==> config.mk <==
export PLATFORM = asap7
export DESIGN_NAME = genius_ctrl_flat
export DESIGN_NICKNAME = d
export VERILOG_FILES = /design/src/rtl/genius_pkg.sv /design/src/rtl/genius_ctrl_if.sv /design/src/rtl/genius_timer.sv /design/src/rtl/genius_ctrl.sv /design/src/flat_wrapper.sv
export SDC_FILE = /design/constraint.sdc
export NUM_CORES = 1
export LEC_CHECK = 0
export BUFFER_PORTS_ARGS = -buffer_cell BUFx2_ASAP7_75t_R
export CAP_MARGIN = 5
export CORE_ASPECT_RATIO = 2
export CORE_MARGIN = 1.5
export CORE_UTILIZATION = 45
export CORNER = TC
export DETAILED_ROUTE_END_ITERATION = 8
export GPL_TIMING_DRIVEN = 0
export MAX_ROUTING_LAYER = M5
export PLACE_DENSITY = 0.61
export SLEW_MARGIN = 20
export SYNTH_ARGS = -nofsm -noshare
export SYNTH_HDL_FRONTEND = slang
export SYNTH_SLANG_ARGS = --single-unit
export TNS_END_PERCENT = 30
==> constraint.sdc <==
# times in ps, capacitances in fF
create_clock -name clk -period 1000 [get_ports clk]
set_input_delay 100 -clock clk [delete_from_list [all_inputs] [get_ports clk]]
set_output_delay 100 -clock clk [all_outputs]
set_load 1 [all_outputs]
==> src/rtl/genius_pkg.sv <==
// Shared types and constants for the Genius (Simon) game sequencer.
package genius_pkg;

  typedef enum logic [2:0] {
    StIdle,
    StShowOn,
    StShowOff,
    StWaitIn,
    StEcho,
    StShowOffGap,
    StWin,
    StLose
  } state_e;

  localparam logic [3:0] LED_OFF  = 4'b0000;
  localparam logic [3:0] LED_ALL  = 4'b1111;
  localparam logic [3:0] MAX_STEP = 4'd15;

  // A press is the rising edge of "any button down".
  function automatic logic is_press(logic [3:0] prev, logic [3:0] cur);
    return (prev == 4'b0000) && (cur != 4'b0000);
  endfunction

endpackage

==> src/rtl/genius_ctrl_if.sv <==
// Game-side signals of the sequencer: ROM bus, buttons, start and display outputs.
interface genius_ctrl_if;
  import genius_pkg::*;

  logic       start;
  logic [3:0] botao;
  logic [3:0] seq_led;
  logic [3:0] seq_addr;
  logic [3:0] leds;
  logic [4:0] nivel;
  logic       vez_jogador;
  logic       ganhou;
  logic       perdeu;

  modport master (
    output start, botao, seq_led,
    input  seq_addr, leds, nivel, vez_jogador, ganhou, perdeu
  );

  modport slave (
    input  start, botao, seq_led,
    output seq_addr, leds, nivel, vez_jogador, ganhou, perdeu
  );

endinterface

==> src/rtl/genius_timer.sv <==
// Loadable up-counter with synchronous clear and a terminal-count compare.
module genius_timer #(
  parameter int unsigned Width = 8
) (
  input  logic             clk,
  input  logic             rst_n,
  input  logic             clr,
  input  logic             load,
  input  logic [Width-1:0] load_val,
  input  logic             en,
  input  logic [Width-1:0] cmp_val,
  output logic             done
);

  logic [Width-1:0] cnt_q;

  always_ff @(posedge clk or negedge rst_n) begin
    if (!rst_n) begin
      cnt_q <= '0;
    end else if (clr) begin
      cnt_q <= '0;
    end else if (load) begin
      cnt_q <= load_val;
    end else if (en) begin
      cnt_q <= cnt_q + 1'b1;
    end
  end

  assign done = (cnt_q == cmp_val);

endmodule

==> src/rtl/genius_ctrl.sv <==
// Genius game sequencer: replays the ROM sequence per level, then checks the player's presses.
module genius_ctrl
  import genius_pkg::*;
#(
  parameter int unsigned T_ON      = 50,
  parameter int unsigned T_OFF     = 25,
  parameter int unsigned T_TIMEOUT = 500,
  parameter int unsigned LAST_LVL  = 15
) (
  input logic         clk,
  input logic         rst_n,
  genius_ctrl_if.slave bus
);

  localparam int unsigned TMax = (T_ON > T_OFF) ? ((T_ON > T_TIMEOUT) ? T_ON : T_TIMEOUT)
                                                : ((T_OFF > T_TIMEOUT) ? T_OFF : T_TIMEOUT);
  localparam int unsigned TW   = $clog2(TMax) + 1;
  localparam logic [3:0] LastLvl = (LAST_LVL > int'(MAX_STEP)) ? MAX_STEP : 4'(LAST_LVL);

  state_e     state_q, state_d;
  logic [3:0] level_q, level_d;
  logic [3:0] idx_q, idx_d;
  logic [3:0] echo_q, echo_d;
  logic [3:0] prev_botao_q;

  logic          press;
  logic          timer_clr;
  logic          timer_done;
  logic [TW-1:0] timer_cmp;

  assign press = is_press(prev_botao_q, bus.botao);

  // One timer serves every timed state; the terminal value follows the state.
  always_comb begin
    timer_cmp = '0;
    unique case (state_q)
      StShowOn, StEcho:          timer_cmp = TW'(T_ON - 1);
      StShowOff, StShowOffGap:   timer_cmp = TW'(T_OFF - 1);
      StWaitIn:                  timer_cmp = TW'(T_TIMEOUT - 1);
      default:                   timer_cmp = '0;
    endcase
  end

  assign timer_clr = (state_d != state_q) || (state_q == StIdle) ||
                     (state_q == StWin) || (state_q == StLose);

  genius_timer #(
    .Width (TW)
  ) u_timer (
    .clk      (clk),
    .rst_n    (rst_n),
    .clr      (timer_clr),
    .load     (1'b0),
    .load_val ('0),
    .en       (1'b1),
    .cmp_val  (timer_cmp),
    .done     (timer_done)
  );

  always_comb begin
    state_d = state_q;
    level_d = level_q;
    idx_d   = idx_q;
    echo_d  = echo_q;
    unique case (state_q)
      StIdle, StWin, StLose: begin
        if (bus.start) begin
          level_d = '0;
          idx_d   = '0;
          state_d = StShowOn;
        end
      end
      StShowOn: begin
        if (timer_done) state_d = StShowOff;
      end
      StShowOff: begin
        if (timer_done) begin
          if (idx_q == level_q) begin
            idx_d   = '0;
            state_d = StWaitIn;
          end else begin
            idx_d   = idx_q + 4'd1;
            state_d = StShowOn;
          end
        end
      end
      StWaitIn: begin
        // A press in the timeout cycle still counts.
        if (press) begin
          if (bus.botao == bus.seq_led) begin
            echo_d  = bus.botao;
            state_d = StEcho;
          end else begin
            state_d = StLose;
          end
        end else if (timer_done) begin
          state_d = StLose;
        end
      end
      StEcho: begin
        if (timer_done) begin
          if (idx_q != level_q) begin
            idx_d   = idx_q + 4'd1;
            state_d = StWaitIn;
          end else if (level_q == LastLvl) begin
            state_d = StWin;
          end else begin
            level_d = level_q + 4'd1;
            idx_d   = '0;
            state_d = StShowOffGap;
          end
        end
      end
      StShowOffGap: begin
        if (timer_done) begin
          idx_d   = '0;
          state_d = StShowOn;
        end
      end
      default: state_d = StIdle;
    endcase
  end

  always_ff @(posedge clk or negedge rst_n) begin
    if (!rst_n) begin
      state_q      <= StIdle;
      level_q      <= '0;
      idx_q        <= '0;
      echo_q       <= '0;
      prev_botao_q <= '0;
    end else begin
      state_q      <= state_d;
      level_q      <= level_d;
      idx_q        <= idx_d;
      echo_q       <= echo_d;
      prev_botao_q <= bus.botao;
    end
  end

  always_comb begin
    bus.leds = LED_OFF;
    unique case (state_q)
      StShowOn, StLose: bus.leds = bus.seq_led;
      StEcho:           bus.leds = echo_q;
      StWin:            bus.leds = LED_ALL;
      default:          bus.leds = LED_OFF;
    endcase
  end

  assign bus.seq_addr    = idx_q;
  assign bus.nivel       = (state_q == StIdle) ? 5'd0 : ({1'b0, level_q} + 5'd1);
  assign bus.vez_jogador = (state_q == StWaitIn) || (state_q == StEcho);
  assign bus.ganhou      = (state_q == StWin);
  assign bus.perdeu      = (state_q == StLose);

endmodule

==> src/flat_wrapper.sv <==
// flat-port wrapper written by rule: the top's interface ports become plain ports
module genius_ctrl_flat import genius_pkg::*;
#(
  parameter int unsigned T_ON      = 50,
  parameter int unsigned T_OFF     = 25,
  parameter int unsigned T_TIMEOUT = 500,
  parameter int unsigned LAST_LVL  = 15
)
  (clk, rst_n, bus_start, bus_botao, bus_seq_led, bus_seq_addr, bus_leds, bus_nivel, bus_vez_jogador, bus_ganhou, bus_perdeu);
  genius_ctrl_if bus_i ();
  input logic clk;
  input logic rst_n;
  input wire logic [$bits(bus_i.start)-1:0] bus_start;
  input wire logic [$bits(bus_i.botao)-1:0] bus_botao;
  input wire logic [$bits(bus_i.seq_led)-1:0] bus_seq_led;
  output wire logic [$bits(bus_i.seq_addr)-1:0] bus_seq_addr;
  output wire logic [$bits(bus_i.leds)-1:0] bus_leds;
  output wire logic [$bits(bus_i.nivel)-1:0] bus_nivel;
  output wire logic [$bits(bus_i.vez_jogador)-1:0] bus_vez_jogador;
  output wire logic [$bits(bus_i.ganhou)-1:0] bus_ganhou;
  output wire logic [$bits(bus_i.perdeu)-1:0] bus_perdeu;
  assign bus_i.start = bus_start;
  assign bus_i.botao = bus_botao;
  assign bus_i.seq_led = bus_seq_led;
  assign bus_seq_addr = bus_i.seq_addr;
  assign bus_leds = bus_i.leds;
  assign bus_nivel = bus_i.nivel;
  assign bus_vez_jogador = bus_i.vez_jogador;
  assign bus_ganhou = bus_i.ganhou;
  assign bus_perdeu = bus_i.perdeu;
  genius_ctrl #(.T_ON(T_ON), .T_OFF(T_OFF), .T_TIMEOUT(T_TIMEOUT), .LAST_LVL(LAST_LVL)) u_core (.clk(clk), .rst_n(rst_n), .bus(bus_i));
endmodule
==> asap7_excerpts/config.mk <==
# Some lines of asap7/config.mk
# The design's config.mk overrides what is set with ?=.
export DONT_USE_CELLS          = *x1p*_ASAP7* *xp*_ASAP7*
export DONT_USE_CELLS          += SDF* ICG*
export PLACE_DENSITY ?= 0.60
export MIN_ROUTING_LAYER       ?= M2
export MIN_CLK_ROUTING_LAYER   ?= M4
export MAX_ROUTING_LAYER       ?= M7
==> asap7_excerpts/tech.lef <==
# Some lines of asap7/lef/asap7_tech_1x_201209.lef
LAYER M1
  TYPE ROUTING ;
  DIRECTION VERTICAL ;
  PITCH 0.036 ;
  WIDTH 0.018 ;
END M1
LAYER M2
  TYPE ROUTING ;
  DIRECTION HORIZONTAL ;
  WIDTH 0.018 ;
  PITCH 0.045 0.036 ;
END M2
LAYER M3
  TYPE ROUTING ;
  DIRECTION VERTICAL ;
  PITCH 0.036 ;
  WIDTH 0.018 ;
END M3
LAYER M4
  TYPE ROUTING ;
  DIRECTION HORIZONTAL ;
  PITCH 0.048 ;
  WIDTH 0.024 ;
END M4
LAYER M5
  TYPE ROUTING ;
  DIRECTION VERTICAL ;
  PITCH 0.048 ;
  WIDTH 0.024 ;
END M5
LAYER M6
  TYPE ROUTING ;
  DIRECTION HORIZONTAL ;
  PITCH 0.064 ;
  WIDTH 0.032 ;
END M6
LAYER M7
  TYPE ROUTING ;
  DIRECTION VERTICAL ;
  PITCH 0.064 ;
  WIDTH 0.032 ;
  TYPE ROUTING ;
  DIRECTION VERTICAL ;
END M7
# Some lines of asap7/lef/asap7sc7p5t_28_R_1x_220121a.lef
SITE asap7sc7p5t
  CLASS CORE ;
  SIZE 0.054 BY 0.270 ;
END asap7sc7p5t
==> asap7_excerpts/setRC.tcl <==
# Some lines of asap7/setRC.tcl
# kohm/um and fF/um, for estimates until the routed wires are extracted.
set_layer_rc -layer M2 -resistance 4.62311E-02 -capacitance 1.84542E-01
set_layer_rc -layer M3 -resistance 3.63251E-02 -capacitance 1.53955E-01
set_layer_rc -layer M4 -resistance 2.03083E-02 -capacitance 1.89434E-01
set_layer_rc -layer M5 -resistance 1.93005E-02 -capacitance 1.71593E-01
set_layer_rc -layer M6 -resistance 1.18619E-02 -capacitance 1.76146E-01
set_layer_rc -layer M7 -resistance 1.25311E-02 -capacitance 1.47030E-01
set_wire_rc -signal -resistance 3.23151E-02 -capacitance 1.73323E-01
set_wire_rc -clock -resistance 5.13971E-02 -capacitance 1.44549E-01
==> asap7_excerpts/cells.lib <==
/* Excerpt of the cell library that the flow read, with its values unchanged. Cells: for some kinds
   of gate, the type with the most total area after synthesis of run 1. Some cells of the worst
   setup path after layout of run 1 are included. Some of that path's arcs have their delay table,
   with only the index points near the path's slews and loads. Of an arc's conditions, only those
   that set its delay on the path are kept. The other tables are samples, cut to their first index
   points. Units and nominal conditions, the same in each file, are given once. Other cells,
   attributes and tables are omitted. */
/* asap7/lib/NLDM/asap7sc7p5t_AO_RVT_TT_nldm_211120.lib.gz */
library (asap7sc7p5t_AO_RVT_TT_nldm_211120) {
  delay_model : table_lookup;
  capacitive_load_unit (1,ff);
  leakage_power_unit : "1pW";
  time_unit : "1ps";
  voltage_unit : "1V";
  nom_temperature : 25;
  nom_voltage : 0.7;
  operating_conditions (PVT_0P7V_25C) {
    process : 1;
    temperature : 25;
    voltage : 0.7;
  }
  lu_table_template (delay_template_7x7_x1) {
    variable_1 : input_net_transition;
    variable_2 : total_output_net_capacitance;
  }
  cell (AO32x1_ASAP7_75t_R) {
    area : 0.11664;
    pin (Y) {
      direction : output;
      function : "(A1 * A2 * A3) + (B1 * B2)";
      max_capacitance : 46.08;
      timing () {
        related_pin : "B1";
        timing_sense : positive_unate;
        timing_type : combinational;
        when : "(A1 * A2 * !A3 * B2)";
        cell_fall (delay_template_7x7_x1) {
          index_1 ("20, 40");
          index_2 ("0.72, 1.44, 2.88");
          values ( \
            "32.463, 35.9005, 41.6236", \
            "38.9899, 42.4135, 48.0494" \
          );
        }
      }
    }
    pin (A1) {
      direction : input;
      capacitance : 0.502399;
    }
    pin (A2) {
      direction : input;
      capacitance : 0.416872;
    }
    pin (A3) {
      direction : input;
      capacitance : 0.465327;
    }
    pin (B1) {
      direction : input;
      capacitance : 0.443051;
    }
    pin (B2) {
      direction : input;
      capacitance : 0.401133;
    }
  }
}
/* asap7/lib/NLDM/asap7sc7p5t_INVBUF_RVT_TT_nldm_220122.lib.gz */
library (asap7sc7p5t_INVBUF_RVT_TT_nldm_211120) {
  lu_table_template (delay_template_7x7_x1) {
    variable_1 : input_net_transition;
    variable_2 : total_output_net_capacitance;
  }
  cell (BUFx2_ASAP7_75t_R) {
    area : 0.0729;
    pin (Y) {
      direction : output;
      function : "A";
      max_capacitance : 92.16;
      timing () {
        related_pin : "A";
        timing_sense : positive_unate;
        timing_type : combinational;
        cell_fall (delay_template_7x7_x1) {
          index_1 ("10, 20");
          index_2 ("1.44, 2.88");
          values ( \
            "20.1543, 23.2247", \
            "23.8343, 26.8191" \
          );
        }
      }
    }
    pin (A) {
      direction : input;
      capacitance : 0.534279;
    }
  }
  cell (BUFx6f_ASAP7_75t_R) {
    area : 0.1458;
    pin (Y) {
      direction : output;
      function : "A";
      max_capacitance : 184.32;
      timing () {
        related_pin : "A";
        timing_sense : positive_unate;
        timing_type : combinational;
        cell_rise (delay_template_7x7_x1) {
          index_1 ("20, 40");
          index_2 ("2.88, 5.76, 11.52");
          values ( \
            "19.7255, 22.1322, 26.3731", \
            "24.7103, 27.1907, 31.4782" \
          );
        }
      }
    }
    pin (A) {
      direction : input;
      capacitance : 1.20287;
    }
  }
}
/* asap7/lib/NLDM/asap7sc7p5t_SEQ_RVT_TT_nldm_220123.lib */
library (asap7sc7p5t_SEQ_RVT_TT_nldm_220123) {
  lu_table_template (delay_template_7x7) {
    variable_1 : input_net_transition;
    variable_2 : total_output_net_capacitance;
  }
  power_lut_template (passive_power_template_7x1) {
    variable_1 : input_transition_time;
  }
  cell (DFFASRHQNx1_ASAP7_75t_R) {
    area : 0.37908;
    leakage_power () {
      value : 288.555;
    }
    pin (QN) {
      direction : output;
      function : "IQN";
      max_capacitance : 46.08;
      timing () {
        related_pin : "CLK";
        timing_sense : non_unate;
        timing_type : rising_edge;
        cell_rise (delay_template_7x7) {
          index_1 ("10, 20, 40");
          index_2 ("0.72, 1.44");
          values ( \
            "53.0107, 58.1956", \
            "56.3661, 61.5683", \
            "61.9452, 67.1315" \
          );
        }
      }
    }
    pin (CLK) {
      direction : input;
      capacitance : 0.462899;
      internal_power () {
        when : "(!D * !RESETN * !SETN * !QN)";
        rise_power (passive_power_template_7x1) {
          index_1 ("5, 10, 20");
          values ( \
            "0.267014, 0.264108, 0.259228" \
          );
        }
      }
    }
    pin (D) {
      direction : input;
      capacitance : 0.561679;
    }
    pin (RESETN) {
      direction : input;
      capacitance : 0.73979;
    }
    pin (SETN) {
      direction : input;
      capacitance : 1.07945;
    }
    ff (IQN,IQNN) {
      clear : "!SETN";
      clocked_on : "CLK";
      next_state : "!D";
      preset : "!RESETN";
    }
  }
}
/* asap7/lib/NLDM/asap7sc7p5t_SIMPLE_RVT_TT_nldm_211120.lib.gz */
library (asap7sc7p5t_SIMPLE_RVT_TT_nldm_211120) {
  lu_table_template (delay_template_7x7_x1) {
    variable_1 : input_net_transition;
    variable_2 : total_output_net_capacitance;
  }
  cell (AND2x2_ASAP7_75t_R) {
    area : 0.08748;
    leakage_power () {
      value : 149.786;
    }
    pin (Y) {
      direction : output;
      function : "(A * B)";
      max_capacitance : 92.16;
    }
    pin (A) {
      direction : input;
      capacitance : 0.483326;
    }
    pin (B) {
      direction : input;
      capacitance : 0.526322;
    }
  }
  cell (NAND2x1_ASAP7_75t_R) {
    area : 0.08748;
    leakage_power () {
      value : 91.2355;
    }
    pin (Y) {
      direction : output;
      function : "(!A) + (!B)";
      max_capacitance : 46.08;
    }
    pin (A) {
      direction : input;
      capacitance : 0.990183;
    }
    pin (B) {
      direction : input;
      capacitance : 0.990331;
    }
  }
  cell (NOR2x1_ASAP7_75t_R) {
    area : 0.08748;
    pin (Y) {
      direction : output;
      function : "(!A * !B)";
      max_capacitance : 46.08;
      timing () {
        related_pin : "B";
        timing_sense : negative_unate;
        timing_type : combinational;
        cell_fall (delay_template_7x7_x1) {
          index_1 ("40, 80");
          index_2 ("0.72, 1.44, 2.88, 5.76");
          values ( \
            "15.2783, 19.5744, 26.2043, 36.3938", \
            "20.1884, 25.9605, 35.1044, 48.7026" \
          );
        }
      }
    }
    pin (A) {
      direction : input;
      capacitance : 1.00136;
    }
    pin (B) {
      direction : input;
      capacitance : 1.01718;
    }
  }
  cell (OR3x1_ASAP7_75t_R) {
    area : 0.08748;
    leakage_power () {
      value : 98.7865;
    }
    pin (Y) {
      direction : output;
      function : "(A) + (B) + (C)";
      max_capacitance : 46.08;
    }
    pin (A) {
      direction : input;
      capacitance : 0.591509;
    }
    pin (B) {
      direction : input;
      capacitance : 0.553062;
    }
    pin (C) {
      direction : input;
      capacitance : 0.553348;
    }
  }
  cell (XNOR2x2_ASAP7_75t_R) {
    area : 0.16038;
    leakage_power () {
      value : 236.537;
    }
    pin (Y) {
      direction : output;
      function : "(A * B) + (!A * !B)";
      max_capacitance : 92.16;
    }
    pin (A) {
      direction : input;
      capacitance : 0.972655;
    }
    pin (B) {
      direction : input;
      capacitance : 0.940348;
    }
  }
}
Use of the excerpt's cells after synthesis of run 1
cells by type
  cell                           count  total area (um^2)
  DFFASRHQNx1                    29     10.993
  NAND2x1                        26     2.274
  XNOR2x2                        12     1.925
  AND2x2                         18     1.575
  OR3x1                          17     1.487
  AO32x1                         9      1.050
  BUFx2                          9      0.656
  BUFx6f                         3      0.437
  NOR2x1                         5      0.437
  types not in the excerpt (27)  116    12.262
  total                          244    33.097

Slew, load and delay along the final worst setup path of run 1
With extracted wires. A load is pins plus wire; the timer also models wire resistance, so a delay can differ from the table's value at that load.

launch
  kind = register -> output
  launch clock arrival = 54.5 ps

arcs
  cell         arc        transitions   input wire delay (ps)  slew at the input (ps)  output load (fF)  arc delay (ps)  arrival at the output (ps)
  DFFASRHQNx1  CLK -> QN  rise -> rise  0.0                    20.3                    1.27              60.4            114.9
  BUFx6f       A -> Y     rise -> rise  0.1                    24.5                    7.47              24.0            139.1
  BUFx2        A -> Y     rise -> rise  0.4                    16.4                    10.76             39.2            178.6
  NOR2x1       B -> Y     rise -> fall  1.0                    54.0                    1.88              24.1            203.7
  AO21x1       B -> Y     fall -> fall  0.1                    26.1                    2.77              33.7            237.5
  AO32x1       B1 -> Y    fall -> fall  0.1                    24.4                    0.68              33.7            271.3
  BUFx2        A -> Y     fall -> fall  0.1                    11.4                    1.17              20.1            291.4

end of the path
  data arrival time = 291.5 ps
  data required time = 900.0 ps
  setup slack = 608.5 ps

==> impl_results.md, run 1 <==
* Layout fillers at 420
* Worst path arrival time at 292 ps
* Die width at 9.06 um
* CTS tree: done
* Final number of max-transition violations at 0
* R2r worst-path depth at 7
* R2r startpoint: u_core.u_timer.cnt_q[7]
* Inserted Clock Buffers at 5
* Yosys reg bits at 29
* Post-Syn Instances at between 200 and 250
* Clock sink total at 29
* Minimum clock period at 392 ps
* Hold Violations, Final at 0
* Peak VDD IR at 0.000876 V
* Kind of critical path: flip-flop to output port
* Startpoint types: flip-flop
* Number of core rows at 44
* Status: completed
* Root buf cell: BUFx4
* Die height at 15.1 um
* CP max FO at 10
* First-pass detailed-route iteration total at 3
* Post-CTS Setup Bufs at 0
* Most common cell after layout, fill and taps aside: BUFx2
* Wire per inst at 1.95 um
* Final setup viols at 0
* Yosys cell types at 36
* # hold bufs at CTS at 0
* Wl on M2 at 250 um
* Drt drc at 0
* Die area at 137 um2
* Vias in the first global route at around 2,400
* H-tree depth at 2
* Slew HR at 0.566
* Setup crit start: u_core.state_q[1]
* Mapped Area at about 33 um2
* Routed length on M4 at 30 um
* P_leak at 29.7 nW
* Final WL at 768 um
* CP Capture Type: output port
* Worst-Skew Late Latency at 55 ps
* Fin Clk Skew at 3.66 ps
* Core box area at 71.9 um2
* Grt total ovfl at 0
* Max Fclk at 2550 MHz
* Antenna-violating nets left at 0
* Overall power at between 150 and 200 uW
* Share of cells above drive strength 1 at 0.315
* Most frequent cells in the layout: BUFx2 (35), DFFASRHQNx1 (29), TIEHIx1 (29), NAND2x1 (26), AND2x2 (18)
* Post-DP HPWL at just over 600 um
* M3 WL at roughly 460 um
* Nets at 315
* Post_cts resized at 0
* Buffers on Ports at 25
* Setup TNS at 0 ps
* Worst Max-Slew Pin Slew at 139 ps
* Crit path to: bus_leds[3]
* Worst path required time at 900 ps
* Clock Pin Slew Worst Setup and Hold Paths at 20 ps
* Max-cap violations at 0
* RSZ-0062 raised after global routing: false
* Reg2Reg Capture Point: u_core.bus.seq_addr[2]
* Clock buffer depth at 2
* First-pass GRT wire length at ~1200 um
* Gpl congestion at roughly 0.6
* Post-Syn Area per Cell at 0.136 um2
* Layout area overhead at 19.5%
* Pin count of the biggest net entering global routing at 30
* Reg2Reg Setup Slack at around 600 ps
* Initial Utilization at 0.461
* Vias at around 2,500
* Top Ports at 27
* Post-synth top flop: DFFASRHQNx1
* Ys async rst share at 1.00
* HP Class: primary input to flip-flop
* Register area share after synthesis at 0.332
* Starting DRT DRC Count at 52
* # diodes at 0
* Tcrit/Tclk final at 0.392
* Vias per cell at 6.44
* Aggregate global-route resource usage at 0.0925
* Pwr dens at about 4500 nW/um2
* Ys Warns at 1
## synth_stat cells (2+ instances only)
cell | n | area, um2
BUFx6f | 3 | 0.437
OR3x1 | 17 | 1.49
OA21x2 | 8 | 0.816
XNOR2x2 | 12 | 1.92
NAND3x1 | 3 | 0.481
AND3x1 | 17 | 1.49
OR4x1 | 7 | 0.714
AND4x1 | 13 | 1.33
AOI221x1 | 5 | 1.02
AOI22x1 | 2 | 0.292
AO32x1 | 9 | 1.05
NOR2x1 | 5 | 0.437
OAI22x1 | 2 | 0.292
INVx1 | 13 | 0.569
BUFx2 | 9 | 0.656
AO21x1 | 15 | 1.31
AND2x2 | 18 | 1.57
DFFASRHQNx1 | 29 | 11.0
XOR2x2 | 2 | 0.321
NAND2x1 | 26 | 2.27
OAI21x1 | 8 | 0.933
OR2x2 | 3 | 0.262
AOI21x1 | 5 | 0.583
## layer usage
layer | part of all wire | up-vias | GRT usage
M5 | 0.036 | 0 | 0.0273
M1 | - | 980 | -
M6 | 0 | 0 | -
M4 | 0.039 | 16 | 0.0145
M2 | 0.33 | 1444 | 0.118
M3 | 0.60 | 90 | 0.176
M7 | 0 | - | -
## where the power goes
| group | internal, mW | total (mW) | switching (mW) |
|---|---|---|---|
| sequential | 0.0295 | 0.0339 | 0.00436 |
| combinational | 0.0517 | 0.119 | 0.0674 |
| clock | 0.0137 | 0.0260 | 0.0123 |
## metrics by stage
stage	instance area (um2)	worst slack, ps	utilization	instances	hold WS [ps]
final	39.5	608	0.550	393	50.5
after global routing	39.5	596	0.550	393	47.1
after CTS	39.5	606	0.550	393	49.2
after detailed placement	38.7	609	0.539	385	69.8
after global placement	38.7	610	0.539	385	69.6
after floorplan	34.3	630	-	272	65.5
## flip-flops by register name, summed over array words and instances (netlist names)
register              count
u_core.echo_q             4
u_core.u_timer.cnt_q     10
u_core.state_q            3
u_core.bus.seq_addr       4
u_core.prev_botao_q       4
u_core.level_q            4
## worst max-delay path: stages, from the launching register on
cell and delay [ps]:
DFFASRHQNx1 60, BUFx6f 24, BUFx2 39, NOR2x1 24, AO21x1 34, AO32x1 34, BUFx2 20
## worst min path at each step
stage,cells after the start,slack [ps],to,from
after floorplan,1,65,u_core.bus.seq_addr[3],u_core.bus.seq_addr[3]
after global placement,1,70,u_core.bus.seq_addr[3],u_core.bus.seq_addr[3]
after detailed placement,1,70,u_core.bus.seq_addr[3],u_core.bus.seq_addr[3]
after CTS,1,49,u_core.prev_botao_q[0],bus_botao[0]
after global routing,1,47,u_core.prev_botao_q[0],bus_botao[0]
final,1,50,u_core.prev_botao_q[0],bus_botao[0]
## cell type report
type,count,area (um2),area share
buffer,13,1.21,0.0306
inverter,14,0.627,0.0159
clock buffer,7,0.758,0.0192
clock inverter,1,0.0729,0.00184
tap,88,2.57,0.0649
sequential,29,11.0,0.278
timing repair buffer,25,1.82,0.0461
multi-input combinational,187,20.2,0.511
tie,29,1.27,0.0321
## cell families after synthesis
group,count (synthesis),share of synthesized area
AO/OA/AOI/OAI,61,0.229
XOR/XNOR,14,0.0678
buffers and inverters,27,0.0555
flip-flops,29,0.332
other,1,0.00132
AND/OR/NAND/NOR,112,0.314
No activity file was read; power rests on OpenSTA's default activity.
==> run 2, diff against run 1 <==
Clock period 1000 ps to 405 ps, I/O delays scaled along.
==> impl_results.md, run 2 (synthesis gave the netlist of run 1 again) <==
* Hold Slack at 5.80 ps (-44.7 ps)
* Tcrit/Tclk final at 0.959
* Peak VDD IR at 0.00217 V (+150%)
* Setup ws final at 16.7 ps (-592 ps)
* Core Util, Final at 0.554 (+0.00406)
* CP max FO at 6 (-4)
* Worst-Skew Late Latency at 55 ps (about the same)
* Post-DP HPWL at 606 um (unchanged)
* RSZ-0062 raised after global routing: false
* CTS tree: done
* Final number of max-transition violations at 0 (unchanged)
* First-pass detailed-route iteration total at 3 (unchanged)
* H-tree depth at 2 (unchanged)
* Vias at 2,555 (+0.99%)
* Aggregate global-route resource usage at 0.0930 (+0.000546)
* Worst path arrival time at 425 ps (+133 ps)
* # diodes at 0 (unchanged)
* Clock buffer depth at 2 (unchanged)
* Max reg flops at 10 (unchanged)
* Share of cells above drive strength 1 at 0.324 (+0.00887)
* Clk pwr share at 0.145 (about the same)
* Die width at 9.06 um (unchanged)
* Worst Max-Slew Pin Slew at 140 ps (+0.604 ps)
* Fin area at 39.8 um2 (+0.74%)
* Psw at 209 uW (+150%)
* Flop pwr share at 0.188 (about the same)
* Layout area overhead at 20.4%
* Wire per inst at 1.95 um (-0.11%)
* Sw Share at 0.471 (+0.000961)
* Die area at 137 um2 (unchanged)
* Most flops, register: u_core.u_timer.cnt_q
* Starting DRT DRC Count at 64 (+23%)
* Dpl cells at 385 (unchanged)
* Die height at 15.1 um (unchanged)
* Pwr dens at 11,100 nW/um2 (+150%)
* Setup crit start: u_core.u_timer.cnt_q[7]
* Nets at 319 (+1.3%)
* Final WL at 775 um (+0.91%)
* Slew HR at 0.564 (-0.00189)
* Final setup viols at 0 (unchanged)
* Int Pwr at 235 uW (+150%)
* First-pass GRT wire length at 1200 um (+0.76%)
* Gate power share at 0.667 (+0.002)
* Hold Violations, Final at 0 (unchanged)
* Grt total ovfl at 0 (unchanged)
* Minimum clock period at between 300 and 400 ps
* Most frequent cells in the layout: BUFx2 (39), DFFASRHQNx1 (29), TIEHIx1 (29), NAND2x1 (26), AND2x2 (18)
* Clock Pin Slew Worst Setup and Hold Paths at 20 ps (about the same)
* Worst path required time at 442 ps (-458 ps)
* Dpl cell area at 38.7 um2 (unchanged)
* HP Class: primary input to async pin
* Max-cap violations at 0 (unchanged)
* Clock sink total at 29 (unchanged)
* Core box area at 71.9 um2 (unchanged)
* R2r startpoint: u_core.u_timer.cnt_q[7]
* Setup TNS at 0 ps (unchanged)
* Initial Utilization at 0.461 (unchanged)
* Post_cts resized at 0 (unchanged)
* Non-filler cells, final at 397 (+1.0%)
* Post-CTS Setup Bufs at 0 (unchanged)
* Kind of critical path: flip-flop to flip-flop
* Post-Place Worst Slack at 14.2 ps (-595 ps)
* Gpl congestion at 0.600 (unchanged)
* Status: completed
* Overall power at 444 uW (+150%)
* Drt drc at 0 (unchanged)
* Inserted Clock Buffers at 5 (unchanged)
* Top Ports at 27 (unchanged)
* Startpoint types: flip-flop
* Buffers on Ports at 25 (unchanged)
* P_leak at 30.0 nW (+0.92%)
* Number of core rows at 44 (unchanged)
* Fin Clk Skew at 3.65 ps (-0.0128 ps)
* CP Capture Type: flip-flop
* Vias in the first global route at 2,443 (+0.78%)
* Vias per cell at 6.44 (about the same)
* Root buf cell: BUFx4
* Most common cell after layout, fill and taps aside: BUFx2
* Max Fclk at 2580 MHz
* Pin count of the biggest net entering global routing at 30 (unchanged)
* Antenna-violating nets left at 0 (unchanged)
==> run 2: cell count changes in the layout (fill, tap and decap cells not counted), sizes merged <==
cell | previous run | this run
BUF | 45 | 49
==> run 2: final timing paths <==
kind / endpoint / slack, ps / cells past startpoint
worst min register to register: u_core.bus.seq_addr[3] / 69 / 1
min in group clk: u_core.prev_botao_q[0] / 8 / 2
worst max-delay path: u_core.bus.seq_addr[2] / 17 / 7
worst max register to register: u_core.bus.seq_addr[2] / 17 / 7
worst min-delay path: u_core.state_q[0] / 6 / 1
max in group asynchronous: u_core.prev_botao_q[0] / 367 / 1
==> run 2: what timing repair did <==
action / in CTS / in global routing
hold buffers: 4 / 0
hold endpoints to repair: 4 / 0
setup endpoints to repair: 0 / 0
==> run 2: power groups by stage <==
stage          Clock, mW  Combinational [mW]  Sequential [mW]
2_1_floorplan          0               0.247           0.0838
3_3_place_gp           0               0.293           0.0851
3_5_place_dp           0               0.294           0.0855
4_1_cts           0.0662               0.295           0.0837
5_1_grt           0.0694               0.308           0.0845
6_report          0.0643               0.296           0.0836
==> run 2: layout make-up <==
type,count,area (um2)
Sequential cell,29,11.0
Tap cell,88,2.57
Clock buffer,7,0.758
Inverter,14,0.627
Fill cell,422,32.0
Timing Repair Buffer,29,2.11
Buffer,13,1.21
Clock inverter,1,0.0729
Tie cell,29,1.27
Multi-Input combinational cell,187,20.2
==> run 2: routing by layer <==
layer | part of all wire | track usage | vias up | wire (um)
M1 | - | - | 988 | -
M2 | 0.32 | 0.118 | 1467 | 249
M3 | 0.60 | 0.178 | 86 | 468
M4 | 0.037 | 0.0154 | 14 | 29
M5 | 0.035 | 0.0273 | 0 | 27
M6 | 0 | - | 0 | 0
M7 | 0 | - | - | 0
==> run 2: critical path, cell delays in order (launching register included) <==
cell	delay (ps)
DFFASRHQNx1	79
OR4x1	49
OR4x1	46
OA21x2	25
OR4x2	55
OA33x2	55
OR4x1	44
AOI22x1	15
==> run 3, diff against run 2 <==
Settings changed: ABC_AREA from default to 1.
==> impl_results.md, run 3 <==
* Post-Syn Instances at 247 (+1.2%)
* Inserted Clock Buffers at 5 (unchanged)
* Cell Chain, Critical Path: BUFx12f, INVx6, NAND2x2, OAI21x1, XOR2x2, NOR2x2, INVx2, NOR2x1, OA21x2, NOR2x1, OAI21x1, BUFx6f, NOR3x1
* Wl on M2 at 198 um (-20%)
* Final setup viols at 0 (unchanged)
* Vias at 2,234 (-13%)
* Slew HR at 0.596 (+0.0321)
* Post-synth top area share at 0.319 (-0.0132)
* Max Fclk at 2620 MHz (+1.7%)
* R2r worst-path depth at 13 (+6)
* Clock Pin Slew Worst Setup and Hold Paths at 20 ps (about the same)
* Delay-heaviest family, CP: simple AND/OR/NAND/NOR gates
* First-pass detailed-route iteration total at 2 (-1)
* Wire per inst at 1.59 um (-19%)
* Kind of critical path: flip-flop to flip-flop
* Core box area at 74.8 um2 (+4.1%)
* Post-synth top flop: DFFASRHQNx1
* Most flops, register: u_core.u_timer.cnt_q
* Root buf cell: BUFx4
* Gpl congestion at 0.549 (-8.5%)
* CP Capture Type: flip-flop
* Die area at 141 um2 (+3.0%)
* Die height at 15.4 um (+1.6%)
* CTS tree: done
* Clock buffer depth at 2 (unchanged)
* RSZ-0062 raised after global routing: false
* Layout area overhead at 20.4% (about the same)
* Number of core rows at 45 (+2.3%)
* Pwr dens at 12,200 nW/um2 (+9.9%)
* Post-CTS Setup Bufs at 0 (unchanged)
* Non-filler cells, final at 403 (+1.5%)
* Status: completed
* Aggregate global-route resource usage at 0.0760 (-0.0171)
* Max reg flops at 10 (unchanged)
* Register area share after synthesis at 0.319 (-0.0132)
* Setup TNS at 0 ps (unchanged)
* Post-Syn Area per Cell at 0.140 um2 (+2.9%)
* Post-DP HPWL at 526 um (-13%)
* Count leader, synth: INVx1
* # diodes at 0 (unchanged)
* Vias in the first global route at 2,183 (-11%)
* M3 WL at 400 um (-15%)
* P_leak at 30.4 nW (+1.5%)
* Cell taking the most area after synthesis: DFFASRHQNx1
* Worst Max-Slew Pin Slew at 129 ps (-10.3 ps)
* Max-cap violations at 0 (unchanged)
* Most common cell after layout, fill and taps aside: INVx1
* Worst path required time at 440 ps (-2 ps)
* Dominant cells by area after synthesis: DFFASRHQNx1 (32%), XOR2x2 (7.4%), NOR2x1 (7.1%), OAI21x1 (6.8%), NAND2x1 (6.3%)
* Peak VDD IR at 0.00275 V (+26%)
* Yosys reg bits at 29 (unchanged)
* Crit path to: u_core.u_timer.cnt_q[3]
* Tcrit/Tclk final at 0.943 (-0.0159)
* Final WL at 640 um (-17%)
* Fin Clk Skew at 2.87 ps (-0.784 ps)
* H-tree depth at 2 (unchanged)
* First-pass GRT wire length at 1040 um (-14%)
* Startpoint types: flip-flop
* Initial Utilization at 0.461 (about the same)
* HP Class: primary input to async pin
* Share of cells above drive strength 1 at 0.297 (-0.0265)
* Grt total ovfl at 0 (unchanged)
* Drt drc at 0 (unchanged)
* Reg2Reg Capture Point: u_core.u_timer.cnt_q[3]
* Most frequent cells in the layout: INVx1 (32), BUFx2 (31), DFFASRHQNx1 (29), TIEHIx1 (29), NOR2x1 (28)
* Buffers on Ports at 26 (+4.0%)
* Setup crit start: u_core.state_q[0]
* CP max FO at 10 (+4)
* Worst-Skew Late Latency at 54 ps (about the same)
* Clock sink total at 29 (unchanged)
* Pin count of the biggest net entering global routing at 30 (unchanged)
* Hold Slack at 5.07 ps (-0.730 ps)
* Reg2Reg Setup Slack at 23 ps (+6 ps)
* Routed length on M4 at 18 um (-38%)
* Top Ports at 27 (unchanged)
* Vias per cell at 5.54 (-14%)
* Dpl cells at 391 (+1.6%)
* Minimum clock period at 382 ps (-6.43 ps)
* Mapped Area at 34.5 um2 (+4.1%)
* Slowest CP cell: DFFASRHQNx1
* Worst path arrival time at 417 ps (-8 ps)
* Final number of max-transition violations at 0 (unchanged)
* CP Buf/Inv Count at 4 (+4)
* Ys async rst share at 1.00 (unchanged)
* Die width at 9.19 um (+1.4%)
* Critical Path Max Stage Delay at 67 ps (-12 ps)
* Starting DRT DRC Count at 16 (-75%)
* Ys Warns at 1 (unchanged)
* Nets at 323 (+1.3%)
* R2r startpoint: u_core.state_q[0]
* Hold Violations, Final at 0 (unchanged)
* Path length in cells of the critical path at 13 (+6)
* Synth top cells by count: INVx1 (32), DFFASRHQNx1 (29), NOR2x1 (28), NAND2x1 (25), OAI21x1 (20)
* Antenna-violating nets left at 0 (unchanged)
* Yosys cell types at 31 (-14%)
run 3: worst register-to-register path, stage by stage, from the launching register on:
cell	delay (ps)
DFFASRHQNx1	67
BUFx12f	27
INVx6	13
NAND2x2	23
OAI21x1	23
XOR2x2	44
NOR2x2	22
INVx2	22
NOR2x1	24
OA21x2	26
NOR2x1	13
OAI21x1	13
BUFx6f	26
NOR3x1	20
run 3: per-stage QoR:
step,util,power (mW),cell area (um2),worst slack [ps]
finish,0.555,0.508,41.5,23.2
global route,0.555,0.532,41.5,6.44
CTS,0.555,0.515,41.5,20.6
detailed placement,0.538,0.438,40.2,19.4
global placement,0.538,0.437,40.2,19.8
floorplan,-,0.391,35.7,48.8
run 3: worst min path at each step:
stage                     slack, ps                endpoint
after detailed placement         51  u_core.prev_botao_q[1]
after global placement           51  u_core.prev_botao_q[0]
after global routing              4  u_core.prev_botao_q[2]
final                             5       u_core.level_q[0]
after floorplan                  19  u_core.bus.seq_addr[0]
after CTS                         6       u_core.level_q[0]
run 3: final cells by class:
cell class,instances,area (um2)
Timing Repair Buffer,30,2.19
Fill cell,423,33.3
Tie cell,29,1.27
Sequential cell,29,11.0
Multi-Input combinational cell,177,21.0
Clock buffer,8,0.991
Buffer,4,0.700
Tap cell,90,2.62
Inverter,36,1.71
run 3: power by group:
part	total [mW]	leakage (nW)	internal, mW	switching, mW
sequential	0.0814	4.58	0.0711	0.0103
combinational	0.352	24.6	0.122	0.230
clock	0.0749	1.28	0.0452	0.0297
total	0.508	30.4	0.238	0.270
run 3: timing repair:
action,4_1_cts,5_1_grt
gates resized for setup,0,0
hold buffers,4,0
hold endpoints to repair,4,0
setup endpoints to repair,0,0
run 3: cell families after synthesis:
kind of cell | share of synthesized area
and+or+nand+nor | 0.337
xor gates and xnor gates | 0.116
buffers and inverters | 0.0698
other | 0.00127
DFF | 0.319
AOI/OAI and AO/OA | 0.157
run 3: layer usage:
layer / vias to the layer above / track usage / share of wire
M6: 0 / - / 0
M4: 25 / 0.0127 / 0.028
M2: 1248 / 0.0959 / 0.31
M3: 67 / 0.149 / 0.63
M5: 0 / 0.0203 / 0.034
M7: - / - / 0
M1: 894 / - / -
